--- src/rtl/chan_mux_pkg.sv ---
// Shared constants for the chan_mux_rr channel multiplexer.
package chan_mux_pkg;

  localparam logic MODE_FIXED = 1'b0;
  localparam logic MODE_RR    = 1'b1;

  localparam int              CNT_W   = 16;
  localparam logic [CNT_W-1:0] CNT_MAX = 16'hFFFF;

endpackage

--- src/rtl/chan_mux_rr_if.sv ---
// Handshake bundle for chan_mux_rr: N_CH producer channels in, one consumer out.
interface chan_mux_rr_if #(
  parameter int N_CH  = 4,
  parameter int WIDTH = 8
);
  localparam int SELW = $clog2(N_CH);

  logic [N_CH*WIDTH-1:0] in_data;
  logic [N_CH-1:0]       in_valid;
  logic [N_CH-1:0]       in_ready;
  logic                  mode;
  logic [SELW-1:0]       sel;
  logic [WIDTH-1:0]      out_data;
  logic                  out_valid;
  logic                  out_ready;
  logic [SELW-1:0]       out_ch;

  modport slave (
    input  in_data, in_valid, mode, sel, out_ready,
    output in_ready, out_data, out_valid, out_ch
  );

  modport master (
    output in_data, in_valid, mode, sel, out_ready,
    input  in_ready, out_data, out_valid, out_ch
  );

endinterface

--- src/rtl/chan_mux_rr_pick.sv ---
// Combinational rotate-priority picker: first requester after ptr, wrapping modulo N_CH.
module rr_pick #(
  parameter  int N_CH = 4,
  localparam int SELW = $clog2(N_CH)
) (
  input  logic [N_CH-1:0] req,
  input  logic [SELW-1:0] ptr,
  output logic [SELW-1:0] gnt_idx,
  output logic            gnt_vld
);

  always_comb begin
    gnt_vld = 1'b0;
    gnt_idx = '0;
    // k = N_CH lands back on ptr itself, so it has the lowest priority
    for (int k = 1; k <= N_CH; k++) begin
      if (!gnt_vld && req[(int'(ptr) + k) % N_CH]) begin
        gnt_vld = 1'b1;
        gnt_idx = SELW'((int'(ptr) + k) % N_CH);
      end
    end
  end

endmodule

--- src/rtl/chan_mux_rr.sv ---
// N-channel registered mux with fixed-select or round-robin arbitration.
// Optional per-channel grant counters behind CHMUX_STATS_EN.
module chan_mux_rr
  import chan_mux_pkg::*;
#(
  parameter  int N_CH  = 4,
  parameter  int WIDTH = 8,
  localparam int SELW  = $clog2(N_CH)
) (
  input  logic             clk,
  input  logic             rst_n,
`ifdef CHMUX_STATS_EN
  input  logic [SELW-1:0]  stat_sel,
  output logic [CNT_W-1:0] stat_cnt,
`endif
  chan_mux_rr_if.slave     bus
);

  logic [WIDTH-1:0] out_data_q, out_data_d;
  logic             out_valid_q, out_valid_d;
  logic [SELW-1:0]  out_ch_q, out_ch_d;
  logic [SELW-1:0]  ptr_q, ptr_d;

  logic             load;
  logic             rr_vld, fx_vld, gnt_vld, xfer;
  logic [SELW-1:0]  rr_idx, fx_idx, gnt_idx;
  logic [WIDTH-1:0] gnt_data;
  logic [N_CH-1:0]  in_ready_c;

  rr_pick #(.N_CH(N_CH)) u_pick (
    .req     (bus.in_valid),
    .ptr     (ptr_q),
    .gnt_idx (rr_idx),
    .gnt_vld (rr_vld)
  );

  always_comb begin
    load = !out_valid_q || bus.out_ready;

    // sel values >= N_CH never match a channel, so they grant nothing
    fx_vld = 1'b0;
    fx_idx = '0;
    for (int c = 0; c < N_CH; c++) begin
      if (bus.sel == SELW'(c) && bus.in_valid[c]) begin
        fx_vld = 1'b1;
        fx_idx = SELW'(c);
      end
    end

    gnt_vld = (bus.mode == MODE_RR) ? rr_vld : fx_vld;
    gnt_idx = (bus.mode == MODE_RR) ? rr_idx : fx_idx;
    xfer    = gnt_vld && load;

    gnt_data   = '0;
    in_ready_c = '0;
    for (int c = 0; c < N_CH; c++) begin
      if (gnt_idx == SELW'(c)) begin
        gnt_data      = bus.in_data[c*WIDTH +: WIDTH];
        in_ready_c[c] = gnt_vld && load;
      end
    end
  end

  always_comb begin
    out_data_d  = out_data_q;
    out_ch_d    = out_ch_q;
    out_valid_d = out_valid_q;
    ptr_d       = ptr_q;
    if (xfer) begin
      out_data_d  = gnt_data;
      out_ch_d    = gnt_idx;
      out_valid_d = 1'b1;
      if (bus.mode == MODE_RR) ptr_d = gnt_idx;
    end else if (load) begin
      out_valid_d = 1'b0;
    end
  end

  always_ff @(posedge clk or negedge rst_n) begin
    if (!rst_n) begin
      out_data_q  <= '0;
      out_ch_q    <= '0;
      out_valid_q <= 1'b0;
      ptr_q       <= SELW'(N_CH - 1);
    end else begin
      out_data_q  <= out_data_d;
      out_ch_q    <= out_ch_d;
      out_valid_q <= out_valid_d;
      ptr_q       <= ptr_d;
    end
  end

  assign bus.in_ready  = in_ready_c;
  assign bus.out_data  = out_data_q;
  assign bus.out_valid = out_valid_q;
  assign bus.out_ch    = out_ch_q;

`ifdef CHMUX_STATS_EN
  logic [CNT_W-1:0] cnt_q [N_CH];
  logic [CNT_W-1:0] cnt_d [N_CH];
  logic [CNT_W-1:0] stat_cnt_q, stat_cnt_d;

  always_comb begin
    stat_cnt_d = '0;
    for (int c = 0; c < N_CH; c++) begin
      cnt_d[c] = cnt_q[c];
      if (xfer && gnt_idx == SELW'(c) && cnt_q[c] != CNT_MAX)
        cnt_d[c] = cnt_q[c] + 1'b1;
      if (stat_sel == SELW'(c))
        stat_cnt_d = cnt_q[c];
    end
  end

  always_ff @(posedge clk or negedge rst_n) begin
    if (!rst_n) begin
      for (int c = 0; c < N_CH; c++) cnt_q[c] <= '0;
      stat_cnt_q <= '0;
    end else begin
      for (int c = 0; c < N_CH; c++) cnt_q[c] <= cnt_d[c];
      stat_cnt_q <= stat_cnt_d;
    end
  end

  assign stat_cnt = stat_cnt_q;
`endif

endmodule
--- src/flat_wrapper.sv ---
// flat-port wrapper written by rule: the top's interface ports become plain ports
module chan_mux_rr_flat import chan_mux_pkg::*;
#(
  parameter  int N_CH  = 4,
  parameter  int WIDTH = 8,
  localparam int SELW  = $clog2(N_CH)
)
  (clk, rst_n, bus_in_data, bus_in_valid, bus_mode, bus_sel, bus_out_ready, bus_in_ready, bus_out_data, bus_out_valid, bus_out_ch);
  chan_mux_rr_if #(.N_CH(N_CH), .WIDTH(WIDTH)) bus_i ();
  input  logic clk;
  input  logic rst_n;
  input wire logic [$bits(bus_i.in_data)-1:0] bus_in_data;
  input wire logic [$bits(bus_i.in_valid)-1:0] bus_in_valid;
  input wire logic [$bits(bus_i.mode)-1:0] bus_mode;
  input wire logic [$bits(bus_i.sel)-1:0] bus_sel;
  input wire logic [$bits(bus_i.out_ready)-1:0] bus_out_ready;
  output wire logic [$bits(bus_i.in_ready)-1:0] bus_in_ready;
  output wire logic [$bits(bus_i.out_data)-1:0] bus_out_data;
  output wire logic [$bits(bus_i.out_valid)-1:0] bus_out_valid;
  output wire logic [$bits(bus_i.out_ch)-1:0] bus_out_ch;
  assign bus_i.in_data = bus_in_data;
  assign bus_i.in_valid = bus_in_valid;
  assign bus_i.mode = bus_mode;
  assign bus_i.sel = bus_sel;
  assign bus_i.out_ready = bus_out_ready;
  assign bus_in_ready = bus_i.in_ready;
  assign bus_out_data = bus_i.out_data;
  assign bus_out_valid = bus_i.out_valid;
  assign bus_out_ch = bus_i.out_ch;
  chan_mux_rr #(.N_CH(N_CH), .WIDTH(WIDTH)) u_core (.clk(clk), .rst_n(rst_n), .bus(bus_i));
endmodule
--- config.mk ---
export PLATFORM = ihp-sg13g2
export DESIGN_NAME = chan_mux_rr_flat
export DESIGN_NICKNAME = d
export VERILOG_FILES = /design/src/rtl/chan_mux_pkg.sv /design/src/rtl/chan_mux_rr_if.sv /design/src/rtl/chan_mux_rr_pick.sv /design/src/rtl/chan_mux_rr.sv /design/src/flat_wrapper.sv
export SDC_FILE = /design/constraint.sdc
export NUM_CORES = 1
export LEC_CHECK = 0
export BUFFER_PORTS_ARGS = -buffer_cell sg13g2_buf_2
export CELL_PAD_IN_SITES_DETAIL_PLACEMENT = 1
export CELL_PAD_IN_SITES_GLOBAL_PLACEMENT = 1
export CORE_MARGIN = 20
export CORE_UTILIZATION = 33
export CTS_BUF_LIST = sg13g2_buf_8
export CTS_CLUSTER_DIAMETER = 40
export DETAILED_ROUTE_END_ITERATION = 8
export PLACE_DENSITY_LB_ADDON = 0.1
export SLEW_MARGIN = 5
export SYNTH_ARGS = -nofsm -noshare
export SYNTH_HDL_FRONTEND = slang
export SYNTH_SLANG_ARGS = --single-unit
--- constraint.sdc ---
create_clock -name clk -period 1.6 [get_ports clk]
set_clock_uncertainty 0.15 [all_clocks]
set_input_delay 0.32 -clock clk [delete_from_list [all_inputs] [get_ports clk]]
set_output_delay 0.32 -clock clk [all_outputs]
set_load 0.01 [all_outputs]
==> results.ini, run 1 <==
[logic_synthesis]
synthSimpleGateAreaFrac_pct = 23.32
syn_nets = 165
synthFlopType = dfrbpq_1
synth_area_leaders = dfrbpq_1 33%, mux2_1 13%, o21ai_1 7.1%
synth_seq_area_share_pct = 33.27
yosys.area.top_type_share_pct = 33.27
yosys.cell_count.top_type = o21ai_1
synth_area_per_cell_um2 = 15.56
yosysTopAreaCell = dfrbpq_1
synth_comb_area_leader = simple AND/OR/NAND/NOR gates
synth_xor_area_share_pct = 0
synth_compound_area_share_pct = 16.49
synth-seq-cells = 13
synth_commonest_cells = 15 x o21ai_1, 14 x inv_1, 14 x mux2_1
yosysWarnings = 1
synth_cell_type_count = 24
syn_area_mm2 = 0.001914
synth_cells = 123
muxShareOfSynthArea_pct = 13.27

[die]
row_count = 19
coreArea_mm2 = 0.005447
well_tap_count = 0
die_y_um = 116.2
ioPinCount = 57
initial_utilization_pct = 35.14
die_area_mm2 = 0.01349
die_w_um = 116.2

[route]
vias_per_cell = 5.258
wl_per_cell_um = 24.84
vias = 1162
firstDrtPassIters = 4
drc_errors = 0
finalWirelength_mm = 5.490
ant_nets = 0
drtIter0Drc = 52

[outcome]
violations = negative setup slack
status = finished with violations

[timing]
setup_viol = 4
slew_headroom_pct = 92.58
worst_slew_pin_slew_ns = 0.1862
finalCritPeriodShare_pct = 103.6
drv_slew = 0
drv_fanout = 0
timing.fmax_mhz = 603.5
finalSetupTns_ns = -0.1733
rsz0062_at_grt = yes
setup_ws_ns = -0.05687
holdWs_ns = 0.1359
finalHoldViolCount = 0
finalCriticalPeriod_ns = 1.657

[cells_and_area]
syn_to_final_growth_pct = 50.52
fin_util_pct = 52.90
nNetsFinal = 264
drive_gt1_share_pct = 42.53
diodes = 0
fin_cells = 221

[clock_network]
cts_max_path_buffers = 2
clkSinkCount = 13
cts_tree = done
clockRootBuffer = buf_8
htree_num_levels = 1
clk_latency_ns = 0.13
numCtsBuffers = 3
path_clk_slew_ns = 0.03

[placement]
dp.cells = 204
dp_hpwl_mm = 4.534
gp_congestion = 0.5552
port_buffers = 56
place_ws_ns = -0.1276

[power_and_ir_drop]
power.density_mw_per_mm2 = 448.8
p_leak_nw = 160.5
ir_worst_vdd_uv = 2464

[critical_path]
setup.worst_path.end_class = output pin
crit_slowest_cell = o21ai_1
path_class = input port to output pin
crit_start = bus_in_valid[3]
critPathRequiredTime_ns = 1.13
crit_fanout = 6
arrival_ns = 1.19
reg2reg_from = u_core.ptr_q[1]$_DFFE_PN1P_
critPathLaunchType = input port
path_cells = buf_16 > nor2b_2 > o21ai_1 > a21oi_1 > o21ai_1 > buf_8 > nor2b_2 > and2_1 > buf_2
ff2ff_setup_slack_ns = 0.05
crit_path_max_incr_delay_ns = 0.15
cp_top_family = compound AO/OA/AOI/OAI gates
worst-path-buf-inv = 3

[grt]
grt_max_degree = 9
grt_pass1_vias = 1261
grt_usage_pct = 5.655
antenna_found_initial = 0
grt_pass1_wl_mm = 8.467
grt.overflow.total = 0

[hold_path]
hp-class = flop to flop
hold_start = u_core.bus.out_ch[1]$_DFFE_PN0P_

[job]
maxCapViolCount = 0

worst register-to-register path, stage by stage (launching register included):
cell      delay, ns
dfrbpq_2       0.23
mux2_1         0.18
a221oi_1       0.13
a22oi_1        0.11
buf_2          0.11
buf_8          0.08
buf_2          0.07
buf_8          0.08
buf_8          0.08
nand2b_2       0.03
o21ai_1        0.05
a221oi_1       0.12
metal layers:
metal | wire length [um] | up-vias | GRT usage [%] | share of wire, %
Metal4 | 30 | 0 | 0 | 0.55
Metal3 | 2190 | 8 | 8.255 | 40
Metal2 | 3270 | 513 | 15.27 | 60
Metal1 | - | 641 | - | -
Metal5 | 0 | - | 0 | 0
per-stage QoR:
stage	area [um2]	power [W]
floorplan	1931	0.0008469
global placement	2578	0.001002
detailed placement	2578	0.001015
CTS	2776	0.001274
global route	2881	0.001365
finish	2881	0.001293
power breakdown:
part / internal (W) / total (W) / switching [W]
logic: 0.000271 / 0.000477 / 0.000206
registers: 0.000549 / 0.000589 / 0.0000400
clock network: 0.000140 / 0.000228 / 0.0000871
total: 0.000960 / 0.00129 / 0.000333
cell families after synthesis:
kind of cell	count (synthesis)
muxes	14
AOI/OAI and AO/OA	29
DFF	13
buffers and inverters	23
and+or+nand+nor	44
cell type report:
| cell class | count | area [um2] |
|---|---|---|
| clock inverters | 1 | 5.443 |
| inverters | 14 | 79.83 |
| repair buffers | 103 | 1031 |
| clock buffers | 3 | 70.76 |
| fillers | 398 | 2566 |
| multi-input cells | 87 | 1054 |
| flip-flops and latches | 13 | 640.5 |
worst paths after layout:
| path | end | cells past startpoint |
|---|---|---|
| hold reg to reg | u_core.bus.out_ch[1]$_DFFE_PN0P_ | 2 |
| hold / removal | u_core.bus.out_ch[1]$_DFFE_PN0P_ | 2 |
| max in group asynchronous | u_core.bus.out_data[5]$_DFFE_PN0P_ | 2 |
| min in group asynchronous | u_core.bus.out_data[3]$_DFFE_PN0P_ | 1 |
| setup / recovery | bus_in_ready[0] | 9 |
| setup reg to reg | u_core.bus.out_data[3]$_DFFE_PN0P_ | 11 |
cells in the final DEF (no fill, tap or decap), drive strengths merged:
cell / Yosys / routed
nor4: 1 / 1
inv: 14 / 15
dfrbpq: 13 / 13
nor2b: 6 / 6
a22oi: 2 / 2
nand2: 7 / 7
nand3b: 3 / 3
nand3: 4 / 4
mux2: 14 / 14
nor3: 10 / 10
buf: 9 / 106
and2: 1 / 1
o21ai: 15 / 15
nor2: 1 / 1
nand4: 1 / 1
a221oi: 9 / 9
a21oi: 3 / 3
nand2b: 10 / 10
sequential cells by signal, summed over array words and instances (netlist names):
| register | flops |
|---|---|
| u_core.bus.out_data | 8 |
| u_core.bus.out_valid | 1 |
| u_core.bus.out_ch | 2 |
| u_core.ptr_q | 2 |
repair_timing:
action                                  4_1_cts  5_1_grt
endpoints found under the setup margin        4       12
hold buffers                                  0        0
gates resized for setup                      13       11
setup buffers                                 5        8
pin swaps                                     5        9
Note: power is estimated with default switching activity, not from simulation.
==> run 2, diff against run 1 <==
--- a/config.mk
+++ b/config.mk
@@ -14,6 +14,7 @@
 export CTS_CLUSTER_DIAMETER = 40
 export DETAILED_ROUTE_END_ITERATION = 8
 export PLACE_DENSITY_LB_ADDON = 0.1
+export RECOVER_POWER = 50
 export SLEW_MARGIN = 5
 export SYNTH_ARGS = -nofsm -noshare
 export SYNTH_HDL_FRONTEND = slang
==> results.ini, run 2 (synthesized netlist as in run 1, its figures left out) <==
[grt]
antenna_found_initial = 0
grt_pass1_vias = 1261
grt_max_degree = 9
grt_pass1_wl_mm = 8.467
grt_usage_pct = 5.655
grt.overflow.total = 0

[route]
finalWirelength_mm = 5.489
wl_metal2_mm = 3.270
wl_metal3_mm = 2.189
vias = 1161
firstDrtPassIters = 4
routed-wl-metal4_um = 30
ant_nets = 0
vias_per_cell = 5.253
drtIter0Drc = 51
drc_errors = 0
wl_per_cell_um = 24.84

[clock_network]
clockRootBuffer = buf_8
clkSinkCount = 13
cts_tree = done
htree_num_levels = 1
clk_latency_ns = 0.13
cts_max_path_buffers = 2
path_clk_slew_ns = 0.03
numCtsBuffers = 3
postCtsHoldBufs = 0

[timing]
setup_viol = 4
finalSetupTns_ns = -0.1732
timing.fmax_mhz = 603.6
setup_ws_ns = -0.05686
drv_fanout = 0
drv_slew = 0
rsz0062_at_grt = yes
finalCriticalPeriod_ns = 1.657
worst_slew_pin_slew_ns = 0.2079
finalHoldViolCount = 0
finalCritPeriodShare_pct = 103.6
slew_headroom_pct = 91.71

[critical_path]
arrival_ns = 1.19
critPathRequiredTime_ns = 1.13
crit_fanout = 6
r2r_cells = 11
critPathLaunchType = input port
setup.worst_path.end_class = output pin
path_class = input port to output pin

[die]
ioPinCount = 57
die_y_um = 116.2
row_count = 19
well_tap_count = 0
coreArea_mm2 = 0.005447
initial_utilization_pct = 35.14
die_area_mm2 = 0.01349
die_w_um = 116.2

[power_and_ir_drop]
combPwrFrac_pct = 36.8
p_clk_share_pct = 17.6
pwr-share-seq_pct = 45.6
intPower_w = 0.0009583
power.density_mw_per_mm2 = 448.9
p_leak_nw = 160.7
ir_worst_vdd_uv = 2464
p_sw_share_pct = 25.80
p_switching_w = 0.0003332

[placement]
placed_area_mm2 = 0.002578
port_buffers = 56
gp_congestion = 0.5552
dp_hpwl_mm = 4.534

[cells_and_area]
nNetsFinal = 264
diodes = 0
fin_util_pct = 52.83
design_area_mm2 = 0.002878
largest_register_ff_count = 8
drive_gt1_share_pct = 41.63
syn_to_final_growth_pct = 50.33
mostFrequentLayoutCells = 58 x buf_2, 34 x buf_1, 15 x o21ai_1
layout_commonest_cell = buf_2

[outcome]
status = finished with violations
violations = negative setup slack

[hold_path]
hp-class = flop to flop
hold_depth = 2

[job]
maxCapViolCount = 0

[run 2: cell types whose count changed in the layout (fill, tap and decap cells not counted)]
cell / before / now
buf_1: 32 / 34
buf_2: 60 / 58
[run 2: path summary, 6_finish.rpt]
kind | startpoint | end | slack (ns)
max in group asynchronous | rst_n | u_core.bus.out_data[5]$_DFFE_PN0P_ | 0.67
min in group asynchronous | rst_n | u_core.ptr_q[1]$_DFFE_PN1P_ | 0.38
max | bus_in_valid[3] | bus_in_ready[0] | -0.06
min reg2reg | u_core.bus.out_ch[1]$_DFFE_PN0P_ | u_core.bus.out_ch[1]$_DFFE_PN0P_ | 0.14
max reg2reg | u_core.ptr_q[1]$_DFFE_PN1P_ | u_core.bus.out_data[3]$_DFFE_PN0P_ | 0.05
min | u_core.bus.out_ch[1]$_DFFE_PN0P_ | u_core.bus.out_ch[1]$_DFFE_PN0P_ | 0.14
[run 2: power groups by stage]
stage	Combinational [W]	Clock [W]	Sequential [W]
2_1_floorplan	0.000256	0	0.000591
3_3_place_gp	0.000414	0	0.000588
4_1_cts	0.000450	0.000233	0.000591
6_report	0.000475	0.000228	0.000589
5_1_grt	0.000521	0.000243	0.000599
3_5_place_dp	0.000425	0	0.000589
[run 2: metal layers]
| layer | vias up | track usage [%] | share of wire, % |
|---|---|---|---|
| Metal1 | 641 | - | - |
| Metal2 | 512 | 15.27 | 60 |
| Metal3 | 8 | 8.255 | 40 |
| Metal4 | 0 | 0 | 0.55 |
| Metal5 | - | 0 | 0 |
[run 2: critical path: stages]
cell and delay, ns:
buf_16 0.06, nor2b_2 0.08, o21ai_1 0.11, a21oi_1 0.09, o21ai_1 0.15, buf_8 0.12, nor2b_2 0.10, and2_1 0.09
buf_2 0.08
[run 2: what timing repair did]
item | 4_1_cts | 5_1_grt
setup endpoints to repair | 4 | 12
setup buffers | 5 | 8
resized for setup | 13 | 11
pin swaps | 5 | 9
[run 2: area by class of cell]
cell class	count	area [um2]
Fill cell	398	2569
Timing Repair Buffer	103	1027
Inverter	14	79.83
Multi-Input combinational cell	87	1054
Clock buffer	3	70.76
Sequential cell	13	640.5
Clock inverter	1	5.443
[run 2: per-stage QoR]
stage | worst slack [ns] | total power [W] | hold slack (ns) | std cells
6_report | -0.05686 | 0.001292 | 0.1359 | 221
5_1_grt | -0.1445 | 0.001363 | 0.1543 | 221
4_1_cts | -0.04864 | 0.001274 | 0.1403 | 213
3_5_place_dp | -0.1276 | 0.001015 | 0.1308 | 204
3_3_place_gp | -0.09135 | 0.001002 | 0.1223 | 204
2_1_floorplan | 0.007556 | 0.0008469 | 0.1377 | 123
==> run 3, diff against run 2 <==
--- a/config.mk
+++ b/config.mk
@@ -8,13 +8,14 @@
 export BUFFER_PORTS_ARGS = -buffer_cell sg13g2_buf_2
 export CELL_PAD_IN_SITES_DETAIL_PLACEMENT = 1
 export CELL_PAD_IN_SITES_GLOBAL_PLACEMENT = 1
-export CORE_MARGIN = 20
 export CORE_UTILIZATION = 33
 export CTS_BUF_LIST = sg13g2_buf_8
 export CTS_CLUSTER_DIAMETER = 40
+export CTS_CLUSTER_SIZE = 5
 export DETAILED_ROUTE_END_ITERATION = 8
 export PLACE_DENSITY_LB_ADDON = 0.1
 export RECOVER_POWER = 50
+export SKIP_LAST_GASP = 1
 export SLEW_MARGIN = 5
 export SYNTH_ARGS = -nofsm -noshare
 export SYNTH_HDL_FRONTEND = slang
==> results.ini, run 3 (synthesized netlist as in run 1, its figures left out) <==
[route]
finalWirelength_mm = 5.541
wl_metal3_mm = 2.230
ant_nets = 0
vias_per_cell = 5.308
vias = 1173
drc_errors = 0
drtIter0Drc = 52
top_layer = Metal4
firstDrtPassIters = 3
routed-wl-metal4_um = 5
wl_metal2_mm = 3.304
wl_per_cell_um = 25.07

[hold_path]
hold_start = u_core.bus.out_ch[0]$_DFFE_PN0P_
hp-class = flop to flop

[critical_path]
crit_start = u_core.ptr_q[1]$_DFFE_PN1P_
endpoint = bus_in_ready[2]
critPathRequiredTime_ns = 1.13
path_class = flop to output pin
critPathLaunchType = flop
r2r_cells = 10
ff2ff_setup_slack_ns = 0.05
setup.worst_path.end_class = output pin
arrival_ns = 1.21
crit_fanout = 5
r2r-end = u_core.bus.out_data[0]$_DFFE_PN0P_
reg2reg_from = u_core.ptr_q[1]$_DFFE_PN1P_

[cells_and_area]
multiInputGateArea_mm2 = 0.001040
diodes = 0
fillers = 401
layout_commonest_cell = buf_2
fin_util_pct = 54.60
syn_to_final_growth_pct = 55.36
nNetsFinal = 264
drive_gt1_share_pct = 37.56
mostFrequentLayoutCells = 51 x buf_2, 38 x buf_1, 15 x o21ai_1
fin_cells = 221
ff_latch_area_um2 = 638.7
largest_register_ff_count = 8

[die]
row_count = 19
die_w_um = 111.2
die_area_mm2 = 0.01236
ioPinCount = 57
initial_utilization_pct = 35.14
die_y_um = 111.2
well_tap_count = 0
coreArea_mm2 = 0.005447

[timing]
setup_viol = 2
rsz0062_at_grt = yes
holdWs_ns = 0.1290
finalCritPeriodShare_pct = 104.7
finalHoldViolCount = 0
worst_slew_pin_slew_ns = 0.2154
drv_slew = 0
drv_fanout = 0
slew_headroom_pct = 91.41
setup_ws_ns = -0.07541
timing.fmax_mhz = 596.9
finalCriticalPeriod_ns = 1.675

[outcome]
violations = negative setup slack
status = finished with violations

[grt]
antenna_found_initial = 0
grt_max_degree = 9
grt_pass1_vias = 1254
grt_usage_pct = 5.933
grt.overflow.total = 0
grt_pass1_wl_mm = 8.186

[clock_network]
path_clk_slew_ns = 0.03
cts_tree = done
cts_max_path_buffers = 2
clkSinkCount = 13
numCtsBuffers = 3
clk_latency_ns = 0.13
htree_num_levels = 1
clockRootBuffer = buf_8

[placement]
dp.cells = 206
dp_hpwl_mm = 4.463
gp_congestion = 0.5082
port_buffers = 56
place_ws_ns = -0.1150

[power_and_ir_drop]
power.density_mw_per_mm2 = 445.3
ir_worst_vdd_uv = 2475
p_leak_nw = 154.9

[job]
maxCapViolCount = 0

==> run 3: worst min path at each step <==
stage / end / slack [ns] / depth (start not counted)
after floorplan: u_core.bus.out_ch[0]$_DFFE_PN0P_ / 0.14 / 2
after global placement: u_core.bus.out_ch[1]$_DFFE_PN0P_ / 0.12 / 2
after detailed placement: u_core.bus.out_ch[0]$_DFFE_PN0P_ / 0.13 / 2
after CTS: u_core.bus.out_ch[0]$_DFFE_PN0P_ / 0.13 / 2
after global routing: u_core.bus.out_ch[0]$_DFFE_PN0P_ / 0.16 / 2
final: u_core.bus.out_ch[0]$_DFFE_PN0P_ / 0.13 / 2
==> run 3: per-layer routing <==
metal	vias to the layer above	track usage, %
Metal1	641	-
Metal2	528	15.67
Metal3	4	8.913
Metal4	0	0
Metal5	-	0
==> run 3: final cells by class <==
class / count / area share [%]
repair buffers: 103 / 38.38
multi-input cells: 87 / 34.96
flip-flops and latches: 13 / 21.48
inverters: 14 / 2.624
clock buffers: 3 / 2.380
clock inverters: 1 / 0.1830
==> run 3: power by group <==
part           switching [W]  internal, W
registers          0.0000397     0.000547
logic               0.000211     0.000299
clock network      0.0000871     0.000141
==> run 3: through the flow <==
| stage | area, um2 | power (W) | setup TNS (ns) |
|---|---|---|---|
| after global placement | 2582 | 0.0009964 | -1.057 |
| after CTS | 2814 | 0.001276 | -0.1391 |
| after detailed placement | 2582 | 0.001009 | -1.110 |
| after global routing | 2974 | 0.001396 | -0.5638 |
| after floorplan | 1931 | 0.0008469 | 0 |
| final | 2974 | 0.001324 | -0.1368 |
==> run 3: critical path: stages, from the launching register on <==
cell      delay (ns)
dfrbpq_2        0.23
mux2_1          0.18
a221oi_1        0.16
a22oi_1         0.13
buf_4           0.11
buf_1           0.07
nor3_2          0.09
buf_2           0.11
==> run 3: repair_timing <==
action,4_1_cts,5_1_grt
pin swaps,6,9
setup endpoints to repair,4,12
resized for setup,10,15
hold buffers,0,0
setup buffers,7,4
